[src/rtl/parity_tx_pkg.sv]
// Shared widths and state encoding for the parity-word serializer.
package parity_tx_pkg;

  localparam int WORD_W = 9;
  localparam int DATA_W = 8;
  localparam int IDX_W  = $clog2(DATA_W);

  typedef enum logic [2:0] {
    ST_IDLE,
    ST_START,
    ST_DATA,
    ST_PARITY,
    ST_STOP
  } tx_state_t;

endpackage

[src/rtl/baud_tick_counter.sv]
// Bit-period timer: Tick is high in the last clock of every bit period.
module baud_tick_counter #(
  parameter int CLKS_PER_BIT = 16
) (
  input  logic Clk,
  input  logic Rst,
  input  logic Clear,
  output logic Tick
);

  localparam int               CNT_W    = $clog2(CLKS_PER_BIT);
  localparam logic [CNT_W-1:0] CNT_LAST = CNT_W'(CLKS_PER_BIT - 1);

  logic [CNT_W-1:0] cnt;

  assign Tick = (cnt == CNT_LAST);

  always_ff @(posedge Clk or posedge Rst) begin
    if (Rst) begin
      cnt <= '0;
    end else if (Clear || Tick) begin
      cnt <= '0;
    end else begin
      cnt <= cnt + 1'b1;
    end
  end

endmodule

[src/rtl/parity_serial_tx.sv]
// Serializes a pre-computed {parity, data} word as start, 8 data bits LSB first,
// the supplied parity bit and STOP_BITS stop bits, with a ready/valid input.
//
// state  | meaning
// IDLE   | line high, InReady=1, waiting for a word
// START  | start bit (low) for one bit period
// DATA   | eight data bits, LSB first
// PARITY | latched bit 8 for one bit period
// STOP   | line high for STOP_BITS bit periods; Done in last cycle
module parity_serial_tx
  import parity_tx_pkg::*;
#(
  parameter int CLKS_PER_BIT = 16,
  parameter int STOP_BITS    = 1
) (
  input  logic              Clk,
  input  logic              Rst,
  input  logic [WORD_W-1:0] InParity,
  input  logic              InValid,
  output logic              InReady,
  output logic              TxOut,
  output logic              Busy,
  output logic              Done
);

  localparam logic [IDX_W-1:0] LAST_IDX  = IDX_W'(DATA_W - 1);
  localparam logic [1:0]       LAST_STOP = 2'(STOP_BITS - 1);

  tx_state_t         state, state_nxt;
  logic [WORD_W-1:0] shreg, shreg_nxt;
  logic [IDX_W-1:0]  bit_idx;
  logic [1:0]        stop_cnt;
  logic              tick;
  logic              tx_nxt;
  logic              accept;

  baud_tick_counter #(.CLKS_PER_BIT(CLKS_PER_BIT)) u_baud (
    .Clk   (Clk),
    .Rst   (Rst),
    .Clear (state == ST_IDLE),
    .Tick  (tick)
  );

  always_comb begin
    state_nxt = state;
    InReady   = 1'b0;
    Busy      = 1'b1;
    Done      = 1'b0;
    accept    = 1'b0;
    shreg_nxt = shreg;
    tx_nxt    = 1'b1;

    case (state)
      ST_IDLE: begin
        InReady = 1'b1;
        Busy    = 1'b0;
        if (InValid) begin
          accept    = 1'b1;
          state_nxt = ST_START;
        end
      end
      ST_START:  if (tick) state_nxt = ST_DATA;
      ST_DATA:   if (tick && bit_idx == LAST_IDX) state_nxt = ST_PARITY;
      ST_PARITY: if (tick) state_nxt = ST_STOP;
      ST_STOP: begin
        if (tick && stop_cnt == LAST_STOP) begin
          Done      = 1'b1;
          state_nxt = ST_IDLE;
        end
      end
      default: state_nxt = ST_IDLE;
    endcase

    if (accept) begin
      shreg_nxt = InParity;
    end else if (tick && state == ST_DATA) begin
      shreg_nxt = shreg >> 1;
    end

    // Line register follows the next state so it lines up with the FSM.
    case (state_nxt)
      ST_START:          tx_nxt = 1'b0;
      ST_DATA, ST_PARITY: tx_nxt = shreg_nxt[0];
      default:           tx_nxt = 1'b1;
    endcase
  end

  always_ff @(posedge Clk or posedge Rst) begin
    if (Rst) begin
      state    <= ST_IDLE;
      shreg    <= '0;
      bit_idx  <= '0;
      stop_cnt <= '0;
      TxOut    <= 1'b1;
    end else begin
      state <= state_nxt;
      shreg <= shreg_nxt;
      TxOut <= tx_nxt;
      if (accept) begin
        bit_idx  <= '0;
        stop_cnt <= '0;
      end else if (tick) begin
        if (state == ST_DATA) bit_idx  <= bit_idx + 1'b1;
        if (state == ST_STOP) stop_cnt <= stop_cnt + 1'b1;
      end
    end
  end

endmodule

[config.mk]
export PLATFORM = asap7
export DESIGN_NAME = parity_serial_tx
export DESIGN_NICKNAME = d
export VERILOG_FILES = /design/src/rtl/parity_tx_pkg.sv /design/src/rtl/baud_tick_counter.sv /design/src/rtl/parity_serial_tx.sv
export SDC_FILE = /design/constraint.sdc
export NUM_CORES = 1
export LEC_CHECK = 0
export CORE_MARGIN = 1
export CORE_UTILIZATION = 23
export CORNER = BC
export DETAILED_ROUTE_END_ITERATION = 6
export DONT_BUFFER_PORTS = 1
export GPL_TIMING_DRIVEN = 0
export SLEW_MARGIN = 20
export SYNTH_ARGS = -nofsm -noshare
export SYNTH_HDL_FRONTEND = slang
export SYNTH_SLANG_ARGS = --single-unit
[constraint.sdc]
# times in ps, capacitances in fF
create_clock -name Clk -period 465 [get_ports Clk]
set_input_delay 93 -clock Clk [delete_from_list [all_inputs] [get_ports Clk]]
set_output_delay 93 -clock Clk [all_outputs]
set_load 2 [all_outputs]
# Word level (Yosys, flattened, before mapping)
# Index checks and enable logic that the tools add are counted.
[word_totals]
reg_bits = 22
in_bits = 12
[classes]
add_sub_neg = 3
eq_ne = 9
muxes = 22
n_reduce_logical = 13
[op_table]
columns = ["cell", "n"]
rows = [
  ["$mux W3", 8],
  ["$mux W9", 2],
  ["$pmux W3 S5", 1],
  ["$eq A3 B2 Y1 const B", 4],
  ["$reduce_bool A2 Y1", 4],
  ["$eq A3 B1 Y1 const B", 2],
  ["$eq A3 B3 Y1 const B", 2],
  ["$mux W1", 6],
  ["$mux W2", 3],
  ["$add A4 B1 Y4 const B", 1],
  ["$eq A4 B4 Y1 const B", 1],
  ["$mux W4", 1],
  ["$reduce_and A2 Y1", 2],
  ["$add A3 B1 Y3 const B", 1],
  ["$logic_and A1 B1 Y1", 3],
  ["$logic_not A3 Y1", 1],
  ["$add A2 B1 Y2 const B", 1],
  ["$logic_not A2 Y1", 1],
  ["$pmux W1 S2", 1],
  ["$reduce_or A2 Y1", 1],
  ["$logic_or A1 B1 Y1", 1],
]

# Logic depth before layout (Yosys ltp)
# Gate-level depths: netlist of the first run.
[logic_depth]
word_depth = 7
depth_mapped = 6

# Hierarchy
# From an unflattened synthesis of the first run, not the netlist that was laid out.
[hier_totals]
cells_unflattened = 121
area_unflattened_um2 = 18.575
[modules_own_cells]
columns = ["module", "instances", "cells_each", "area_per_inst_um2", "seq_area_each_um2"]
rows = [
  ["parity_serial_tx", 1, 102, 15.469, 6.823],
  ["baud_tick_counter", 1, 19, 3.106, 1.516],
]

# Least setup slack after synthesis of the first run
# No wires, ideal clock.
[synth_timing]
kind = "register to output"
from = "reg u_baud.cnt[0]"
to = "out Done"
arrival_ps = 143.0
required_ps = 372.0
path_slack_ps = 229.0
path_stages_with_launch = 4
path_cell_list = "DFFASRHQNx1 OR4x2 INVx1 AND5x1"
[synth_via]
elab_chain_cells = 4
[synth_rtl]
columns = ["item", "line_no", "text"]
rows = [
  ["start: declaration", "baud_tick_counter.sv:14", "logic [CNT_W-1:0] cnt;"],
  ["start signal: assignment", "baud_tick_counter.sv:24", "cnt <= cnt + 1'b1;"],
  ["$eq A4 B4 Y1", "baud_tick_counter.sv:16", "assign Tick = (cnt == CNT_LAST);"],
  ["$logic_and A1 B1 Y1", "parity_serial_tx.sv:66", "if (tick && stop_cnt == LAST_STOP) begin"],
  ["$mux W1", "parity_serial_tx.sv:66", ""],
  ["$mux W1", "parity_serial_tx.sv:53", "case (state)"],
  ["end: declaration", "parity_serial_tx.sv:23", "output logic Done"],
]
# Every way passes these cells.

# Worst setup path after layout of the first run
# Ends and elaborated chain as after synthesis.

==> results by group, run 1 <==
Logic synthesis
  – Flops & latches, synth: 22
  – Primary FF master, synth: DFFASRHQNx1
  – Synth area leaders: DFFASRHQNx1, OR3x1, INVx1
  – Yosys warns: 1
  – Largest area contributor in the netlist: DFFASRHQNx1
  – Avg Cell Area, Syn: 0.144 um^2
  – Commonest cells post-synth: DFFASRHQNx1, INVx1, OR3x1, AND2x2, AO21x1
  – Yosys cell types: 26
  – Most common cell in the netlist: DFFASRHQNx1
  – Async set-reset flop share out of synthesis: 100%
  – Cells after Synth: 121
  – Syn Std Cell Area: 17.4 um^2
  – Sequential share of the synthesized area: 47.9%
  – Area share of the largest cell type after synthesis: 47.9%

Setup path
  – CP peak stage delay: 62 ps
  – Endpoint class of the critical path: output pin
  – Slowest-stage cell, CP: DFFASRHQNx1
  – Crit path DAT: 195 ps
  – Crit path cell chain: OR4x2, INVx1, AND5x1
  – R2R Setup Slk: 271 ps
  – Critical Path RT: 372 ps
  – Crit Path Class: flip-flop to output pin
  – Worst Path Max Fanout: 7
  – Reg2Reg Capture Point: bit_idx[1]$_DFFE_PP0P_
  – Top delay family on crit path: simple AND/OR/NAND/NOR gates
  – R2r startpoint: u_baud.cnt[0]$_DFF_PP0_
  – Buf/Inv on CP: 1
  – Worst reg2reg path depth: 4
  – Crit. Startpoint: u_baud.cnt[0]$_DFF_PP0_
  – Startpoint Class: flip-flop

Cells and area
  – Non-filler cells, final: 208
  – Fin nets: 159
  – # diodes: 0
  – Share of post-route cells with drive strength above 1: 26.7%
  – Layout overhead on the synthesized area: 17.3%
  – Fill count: 352
  – Finished Core Util: 28.2%

Timing
  – Unrepaired setup endpoints after global routing: false
  – Fmax: 3470 MHz
  – Fin Setup TNS: 0 ps
  – Max-slew violations: 0
  – Final hold violations: 0
  – Slew HR: 55.6%
  – Slew @ Worst Pin: 142 ps
  – Final setup violating endpoints: 0
  – Skew final: 2.82 ps
  – Post-route minimum period: 288 ps
  – Part of the cycle the worst path needs: 61.9%
  – Hold_ws: 47.0 ps

Floorplan
  – Die H: 10.7 um
  – Die X: 10.7 um
  – Die area: 114 um^2
  – Initial Util: 24.1%
  – FP Rows: 31
  – # IOs: 16
  – Core area: 72.3 um^2

GRT
  – Global route total overflow: 0
  – Pin count of the biggest net entering global routing: 23
  – GRT Total Usage: 3.51%
  – Global-route wire length before repair: 499 um
  – Number of global-route vias before repair: 1025

Power and ir drop
  – Lkg Pwr: 11.0 nW
  – Total Power: 0.0775 mW
  – Cell Pwr Density: 3790 nW/um^2
  – Worst VDD drop: 0.973 mV

Drt
  – DR iter-0 viols: 44
  – Drt pass-1 iters: 2
  – Via Count: 1123
  – Routed WL: 302 um
  – WL/cell: 1.45 um
  – DRC: 0
  – Antenna-violating nets left: 0
  – Vias per std cell: 5.40

Clocking
  – Hold-fix buffers, CTS: 0
  – H-tree levels: 1
  – Clock Latency Late Sink: 36 ps
  – CTS clk-pin slew, worst paths: 29 ps
  – TritonCTS Sinks: 22
  – Resized cells post-CTS: 0
  – CTS tree: done
  – Setup Fix Bufs, Post-CTS: 0
  – Max Root-Sink Buffers: 2
  – CTS buffer count: 3
  – Clock root buffer: BUFx2

Job
  – Max Cap Viol: 0

Min path
  – Worst hold endpoint: shreg[8]$_DFFE_PP0P_
  – HP Start: shreg[8]$_DFFE_PP0P_
  – Worst min path class: flip-flop to flip-flop
  – Hold depth: 2

Place
  – Port bufs: 0
  – Cells after DPL: 204
  – HPWL after DPL: 227 um
  – RD Place Congestion: 0.485

Run status
  – Status: completed
[placed cells by master (no fill, tap or decap)]
cell          n
DFFASRHQNx1  22
TIEHIx1      22
INVx1        19
OR3x1        11
AND2x2        9
AO21x1        8
OA21x2        7
AND3x1        6
NAND2x1       5
BUFx3         4
OR5x1         3
AO32x1        3
NAND3x1       3
BUFx2         3
OR2x2         2
NOR2x2        2
INVx3         2
OR4x2         2
OAI21x1       2
XOR2x2        2
NOR2x1        2
XNOR2x2       2
AND4x2        1
OR3x4         1
OA211x2       1
OA221x2       1
AND5x1        1
[power breakdown]
| group | internal [mW] | switching (mW) |
|---|---|---|
| logic | 0.0000387 | 0.00307 |
| registers | 0.0415 | 0 |
| clock network | 0.0101 | 0.0228 |
[worst max-delay path by stage]
stage | cells after the start | end
floorplan | 3 | Done
global placement | 3 | Done
detailed placement | 3 | Done
CTS | 3 | Done
global route | 3 | Done
finish | 3 | Done
[per-stage QoR]
stage          instance area [um^2]  worst slack, ps
2_1_floorplan                  18.3              229
3_3_place_gp                   20.1              220
3_5_place_dp                   20.1              219
4_1_cts                        20.4              175
5_1_grt                        20.4              171
6_report                       20.4              177
[tightest hold or removal path: stages (launching register included)]
cell         delay [ps]
DFFASRHQNx1          41
INVx1                 7
AO32x1               14
[layer usage]
metal	GRT usage, %	routed length, um
M7	0	0
M2	7.78	125
M6	0	0
M4	1.55	24
M5	1.91	15
M3	6.14	137
[flip-flops by register name, summed over array words and instances (netlist names)]
signal / cells
shreg: 9
bit_idx: 3
stop_cnt: 2
u_baud.cnt: 4
TxOut: 1
state: 3
[cell type report]
| class | count | area (um^2) | area share (%) |
|---|---|---|---|
| Sequential cell | 22 | 8.34 | 40.8 |
| Multi-Input combinational cell | 74 | 7.77 | 38.0 |
| Tap cell | 62 | 1.81 | 8.85 |
| Tie cell | 22 | 0.962 | 4.71 |
| Inverter | 20 | 0.904 | 4.43 |
| Buffer | 4 | 0.350 | 1.71 |
| Clock buffer | 3 | 0.219 | 1.07 |
| Clock inverter | 1 | 0.0729 | 0.357 |
[kinds of logic (layout without fill, tap and decap cells)]
family                    Yosys count  count (layout)  share of synthesized area, %
and+or+nand+nor                    48              48                          27.5
AOI/OAI and AO/OA                  22              22                          13.5
xor gates and xnor gates            4               4                          3.69
other                               1              22                         0.251
buffers and inverters              24              28                          7.20
DFF                                22              22                          47.9
No activity file was read; power rests on OpenSTA's default activity.
==> inputs of run 2 (changes only) <==
==> constraint.sdc (replaced) <==
# times in ps, capacitances in fF
create_clock -name Clk -period 230 [get_ports Clk]
set_input_delay 46 -clock Clk [delete_from_list [all_inputs] [get_ports Clk]]
set_output_delay 46 -clock Clk [all_outputs]
set_load 2 [all_outputs]
==> results by group, run 2 (same netlist as run 1, synthesis figures left out) <==
Run status
  – Status: completed (unchanged)

Drt
  – Vias per std cell: 5.36 (was 5.40)
  – Via Count: 1137 (was 1123)
  – DR iter-0 viols: 42 (was 44)
  – M3 wirelength from detailed routing: 140 um (was 137 um)
  – WL M4: 26 um (was 24 um)
  – Antenna-violating nets left: 0 (unchanged)
  – Routed WL: 308 um (was 302 um)
  – Drt pass-1 iters: 2 (unchanged)
  – DRC: 0 (unchanged)
  – WL/cell: 1.45 um (about the same)
  – M2 Wirelength: 125 um (unchanged)

Timing
  – Part of the cycle the worst path needs: 97.3%
  – Slew HR: 55.7% (was 55.6%)
  – Post-route minimum period: 224 ps
  – Max-slew violations: 0 (unchanged)
  – Final setup violating endpoints: 0 (unchanged)
  – Skew final: 2.75 ps (was 2.82 ps)
  – Slew @ Worst Pin: 142 ps (about the same)
  – Fin Setup TNS: 0 ps (unchanged)
  – Unrepaired setup endpoints after global routing: false (unchanged)
  – Final hold violations: 0 (unchanged)
  – Fmax: 4470 MHz

Clocking
  – Setup Fix Bufs, Post-CTS: 4 (was 0)
  – Clock root buffer: BUFx2 (unchanged)
  – Hold-fix buffers, CTS: 0 (unchanged)
  – H-tree levels: 1 (unchanged)
  – Max Root-Sink Buffers: 2 (unchanged)
  – CTS clk-pin slew, worst paths: 29 ps (about the same)
  – TritonCTS Sinks: 22 (unchanged)
  – CTS tree: done (unchanged)
  – Clock Latency Late Sink: 36 ps (about the same)
  – CTS buffer count: 3 (unchanged)
  – Resized cells post-CTS: 0 (unchanged)

Floorplan
  – Die H: 10.7 um (unchanged)
  – Die X: 10.7 um (unchanged)
  – Core area: 72.3 um^2 (unchanged)
  – # IOs: 16 (unchanged)
  – Die area: 114 um^2 (unchanged)
  – Initial Util: 24.1% (unchanged)
  – FP Rows: 31 (unchanged)

Job
  – Max Cap Viol: 0 (unchanged)

Setup path
  – Crit path DAT: 178 ps (was 195 ps)
  – Crit Path Class: flip-flop to output pin (unchanged)
  – Top delay family on crit path: simple AND/OR/NAND/NOR gates (unchanged)
  – Critical Path RT: 184 ps (was 372 ps)
  – CP peak stage delay: 48 ps (was 62 ps)
  – Startpoint Class: flip-flop (unchanged)
  – Slowest-stage cell, CP: DFFASRHQNx1 (unchanged)
  – Buf/Inv on CP: 1 (unchanged)
  – Endpoint class of the critical path: output pin (unchanged)
  – Crit path cell chain: OR4x2, INVx1, AND5x1 (unchanged)
  – Worst Path Max Fanout: 6 (was 7)

Cells and area
  – Fin nets: 163 (was 159)
  – Largest registers: shreg (9), u_baud.cnt (4) (unchanged)
  – # diodes: 0 (unchanged)
  – Share of post-route cells with drive strength above 1: 28.7% (was 26.7%)
  – Layout overhead on the synthesized area: 19.3% (was 17.3%)
  – Commonest cells after routing, fill and taps aside: DFFASRHQNx1, TIEHIx1, INVx1 (unchanged)
  – Top reg by flops: shreg (unchanged)
  – Largest register FFs: 9 (unchanged)

Power and ir drop
  – Worst VDD drop: 1.97 mV (was 0.973 mV)
  – Cell Pwr Density: 7550 nW/um^2 (was 3790 nW/um^2)
  – Lkg Pwr: 11.6 nW (was 11.0 nW)
  – Total Power: 0.157 mW (was 0.0775 mW)

GRT
  – GRT Total Usage: 3.57% (was 3.51%)
  – Global-route wire length before repair: 508 um (was 499 um)
  – Number of global-route vias before repair: 1051 (was 1025)
  – Global route total overflow: 0 (unchanged)
  – Pin count of the biggest net entering global routing: 23 (unchanged)

Place
  – Port bufs: 0 (unchanged)
  – HPWL after DPL: 227 um (unchanged)
  – RD Place Congestion: 0.485 (unchanged)

Min path
  – Worst min path class: primary input to flip-flop (was flip-flop to flip-flop)
run 2: where the power goes:
part / internal [mW] / switching (mW) / total, mW / leakage (nW)
Sequential: 0.0838 / 0 / 0.0838 / 2.29
Clock: 0.0204 / 0.0463 / 0.0666 / 0.179
Combinational: 0.0000782 / 0.00621 / 0.00629 / 9.11
Total: 0.104 / 0.0525 / 0.157 / 11.6
run 2: worst reg2reg max path, stage by stage, from the launching register on:
cell and delay, ps:
DFFASRHQNx1 48, BUFx3 21, OR5x1 48, OR3x1 29, XOR2x2 25, AND2x2 14
run 2: through the flow:
stage	worst slack, ps	instances	area (um^2)	hold slack [ps]	utilization (%)
5_1_grt	0.796	212	20.8	5.54	28.7
6_report	6.23	212	20.8	8.50	28.7
2_1_floorplan	41.0	142	18.3	45.3	-
4_1_cts	4.75	212	20.8	7.17	28.7
3_3_place_gp	31.7	204	20.1	46.3	27.8
3_5_place_dp	31.0	204	20.1	46.7	27.8
run 2: layout make-up:
cell class	count	area (um^2)
timing repair buffer	4	0.350
inverter	20	0.904
sequential	22	8.34
buffer	4	0.350
fill	347	51.5
multi-input combinational	74	7.77
clock inverter	1	0.0729
tap	62	1.81
clock buffer	3	0.219
tie	22	0.962
run 2: path summary, 6_finish.rpt:
check / start / to / slack (ps) / cells past startpoint
setup / recovery: u_baud.cnt[2]$_DFF_PP0_ / Done / 6 / 3
hold / removal: InParity[1] / shreg[1]$_DFFE_PP0P_ / 9 / 1
setup reg to reg: u_baud.cnt[0]$_DFF_PP0_ / bit_idx[1]$_DFFE_PP0P_ / 34 / 5
hold reg to reg: shreg[8]$_DFFE_PP0P_ / shreg[8]$_DFFE_PP0P_ / 47 / 2
max in group asynchronous: Rst / TxOut$_DFF_PP1_ / 149 / 1
min in group asynchronous: Rst / shreg[3]$_DFFE_PP0P_ / 29 / 1
run 2: routing by layer:
layer	GRT usage, %	vias to the layer above	part of all wire [%]
M7	0	-	0
M6	0	0	0
M5	1.91	0	4.9
M4	1.55	16	8.4
M3	6.25	50	45
M2	7.94	628	41
M1	-	443	-
==> inputs of run 3 (changes only) <==
--- a/config.mk
+++ b/config.mk
@@ -5,7 +5,7 @@
 export SDC_FILE = /design/constraint.sdc
 export NUM_CORES = 1
 export LEC_CHECK = 0
-export CORE_MARGIN = 1
+export CORE_MARGIN = 1.2
 export CORE_UTILIZATION = 23
 export CORNER = BC
 export DETAILED_ROUTE_END_ITERATION = 6
==> results by group, run 3 (same netlist as run 1, synthesis figures left out) <==
Drt
  – Drt pass-1 iters: 3 (was 2)
  – Routed WL: 326 um (was 308 um)
  – Via Count: 1172 (was 1137)
  – WL/cell: 1.55 um (was 1.45 um)
  – Vias per std cell: 5.55 (was 5.36)
  – Antenna-violating nets left: 0 (unchanged)
  – DR iter-0 viols: 22 (was 42)
  – DRC: 0 (unchanged)

Setup path
  – Endpoint class of the critical path: output pin (unchanged)
  – Worst Path Max Fanout: 6 (unchanged)
  – Startpoint Class: flip-flop (unchanged)
  – Critical Path RT: 184 ps (about the same)
  – Crit path DAT: 175 ps (was 178 ps)
  – Crit Path Class: flip-flop to output pin (unchanged)
  – R2R Setup Slk: 32 ps (was 34 ps)

Clocking
  – Hold-fix buffers, CTS: 0 (unchanged)
  – Clock root buffer: BUFx2 (unchanged)
  – CTS clk-pin slew, worst paths: 27 ps (was 29 ps)
  – Clock Latency Late Sink: 35 ps (was 36 ps)
  – CTS tree: done (unchanged)
  – CTS buffer count: 3 (unchanged)
  – Resized cells post-CTS: 0 (unchanged)
  – Max Root-Sink Buffers: 2 (unchanged)
  – TritonCTS Sinks: 22 (unchanged)
  – H-tree levels: 1 (unchanged)

Timing
  – Post-route minimum period: 221 ps (was 224 ps)
  – Unrepaired setup endpoints after global routing: false (unchanged)
  – Slew HR: 56.2% (was 55.7%)
  – Fmax: 4520 MHz (was 4470 MHz)
  – Skew final: 3.20 ps (was 2.75 ps)
  – Slew @ Worst Pin: 140 ps (was 142 ps)
  – Part of the cycle the worst path needs: 96.3% (was 97.3%)
  – Final setup violating endpoints: 0 (unchanged)
  – Fin Setup TNS: 0 ps (unchanged)
  – Final hold violations: 0 (unchanged)
  – Max-slew violations: 0 (unchanged)

GRT
  – GRT Total Usage: 3.35% (was 3.57%)
  – Grt M2 use: 7.22% (was 7.94%)
  – M3 usage: 6.18% (was 6.25%)
  – Pin count of the biggest net entering global routing: 23 (unchanged)
  – Global-route wire length before repair: 525 um (was 508 um)
  – Global route total overflow: 0 (unchanged)
  – GRT M4 Usage: 1.44% (was 1.55%)
  – Grt peak-use layer: M2 (unchanged)
  – Number of global-route vias before repair: 1114 (was 1051)

Power and ir drop
  – Switch share: 32.1% (was 33.5%)
  – Lkg Pwr: 11.5 nW (was 11.6 nW)
  – Clk pwr share: 40.0% (was 42.5%)
  – Reg power frac: 55.9% (was 53.5%)
  – Psw: 0.0482 mW (was 0.0525 mW)
  – Cell Pwr Density: 7250 nW/um^2 (was 7550 nW/um^2)
  – Worst VDD drop: 1.75 mV (was 1.97 mV)
  – P_int: 0.102 mW (was 0.104 mW)
  – Combinational Power Share: 4.2% (was 4.0%)

Cells and area
  – Commonest cells after routing, fill and taps aside: DFFASRHQNx1, TIEHIx1, INVx1 (unchanged)
  – Final instance area: 20.7 um^2 (was 20.8 um^2)
  – Largest register FFs: 9 (unchanged)
  – Layout overhead on the synthesized area: 18.9% (was 19.3%)
  – Finished Core Util: 28.6% (was 28.7%)
  – # diodes: 0 (unchanged)
  – Top reg by flops: shreg (unchanged)
  – Fin nets: 163 (unchanged)
  – Share of post-route cells with drive strength above 1: 28.2% (was 28.7%)
  – Largest registers: shreg (9), u_baud.cnt (4) (unchanged)
  – Fill count: 331 (was 347)

Place
  – Port bufs: 0 (unchanged)
  – HPWL after DPL: 238 um (was 227 um)
  – Dpl cell area: 20.1 um^2 (unchanged)
  – RD Place Congestion: 0.487 (was 0.485)

Floorplan
  – Initial Util: 24.1% (unchanged)
  – Core area: 72.3 um^2 (unchanged)
  – # IOs: 16 (unchanged)
  – FP Rows: 31 (unchanged)
  – Die H: 11.1 um (was 10.7 um)
  – Die area: 123 um^2 (was 114 um^2)
  – Die X: 11.1 um (was 10.7 um)

Job
  – Max Cap Viol: 0 (unchanged)

Min path
  – Worst min path class: primary input to flip-flop (unchanged)

Run status
  – Status: completed (unchanged)
## run 3: changes by cell type in the layout (fill, tap and decap cells not counted), sizes merged
cell  change
INV       -1
## run 3: timing repair
action | CTS | global route
endpoints found under the hold margin | 0 | 0
setup buffers | 4 | 0
endpoints found under the setup margin | 1 | 0
## run 3: cell type report
type	instances	area (um^2)	area share, %
sequential	22	8.34	40.3
timing repair buffer	4	0.350	1.69
clock buffer	3	0.219	1.06
tie	22	0.962	4.65
tap	62	1.81	8.73
buffer	4	0.350	1.69
multi-input combinational	74	7.77	37.5
inverter	20	0.904	4.37
## run 3: per-stage QoR
| step | hold slack [ps] | worst slack (ps) | std cells | total power, mW |
|---|---|---|---|---|
| after floorplan | 45.3 | 41.0 | 142 | 0.0923 |
| after detailed placement | 46.8 | 30.6 | 204 | 0.0929 |
| after global placement | 46.2 | 31.6 | 204 | 0.0929 |
| after CTS | 8.88 | 5.28 | 211 | 0.153 |
| final | 10.1 | 8.59 | 211 | 0.150 |
| after global routing | 8.10 | 0.928 | 211 | 0.157 |
## run 3: path summary, 6_finish.rpt
kind                                              start                endpoint  cells after the start
max in group asynchronous                           Rst         TxOut$_DFF_PP1_                      1
worst max-delay path            u_baud.cnt[2]$_DFF_PP0_                    Done                      3
worst min register to register     shreg[8]$_DFFE_PP0P_    shreg[8]$_DFFE_PP0P_                      2
worst max register to register  u_baud.cnt[0]$_DFF_PP0_  bit_idx[1]$_DFFE_PP0P_                      5
worst min-delay path                        InParity[1]    shreg[1]$_DFFE_PP0P_                      1
min in group asynchronous                           Rst    shreg[3]$_DFFE_PP0P_                      1
## run 3: power groups by stage
stage,logic [mW],registers (mW),clock network (mW)
2_1_floorplan,0.00566,0.0867,0
3_3_place_gp,0.00621,0.0867,0
3_5_place_dp,0.00626,0.0867,0
4_1_cts,0.00627,0.0838,0.0630
5_1_grt,0.00701,0.0839,0.0659
6_report,0.00625,0.0838,0.0599
## run 3: routing by layer
metal	wire length (um)	up-vias
M5	13	0
M6	0	0
M1	-	442
M3	152	41
M7	0	-
M4	26	15
M2	133	674
## run 3: critical path, cell delays in order, from the launching register on
cell,delay [ps]
DFFASRHQNx1,47
OR4x2,41
INVx1,16
AND5x1,35
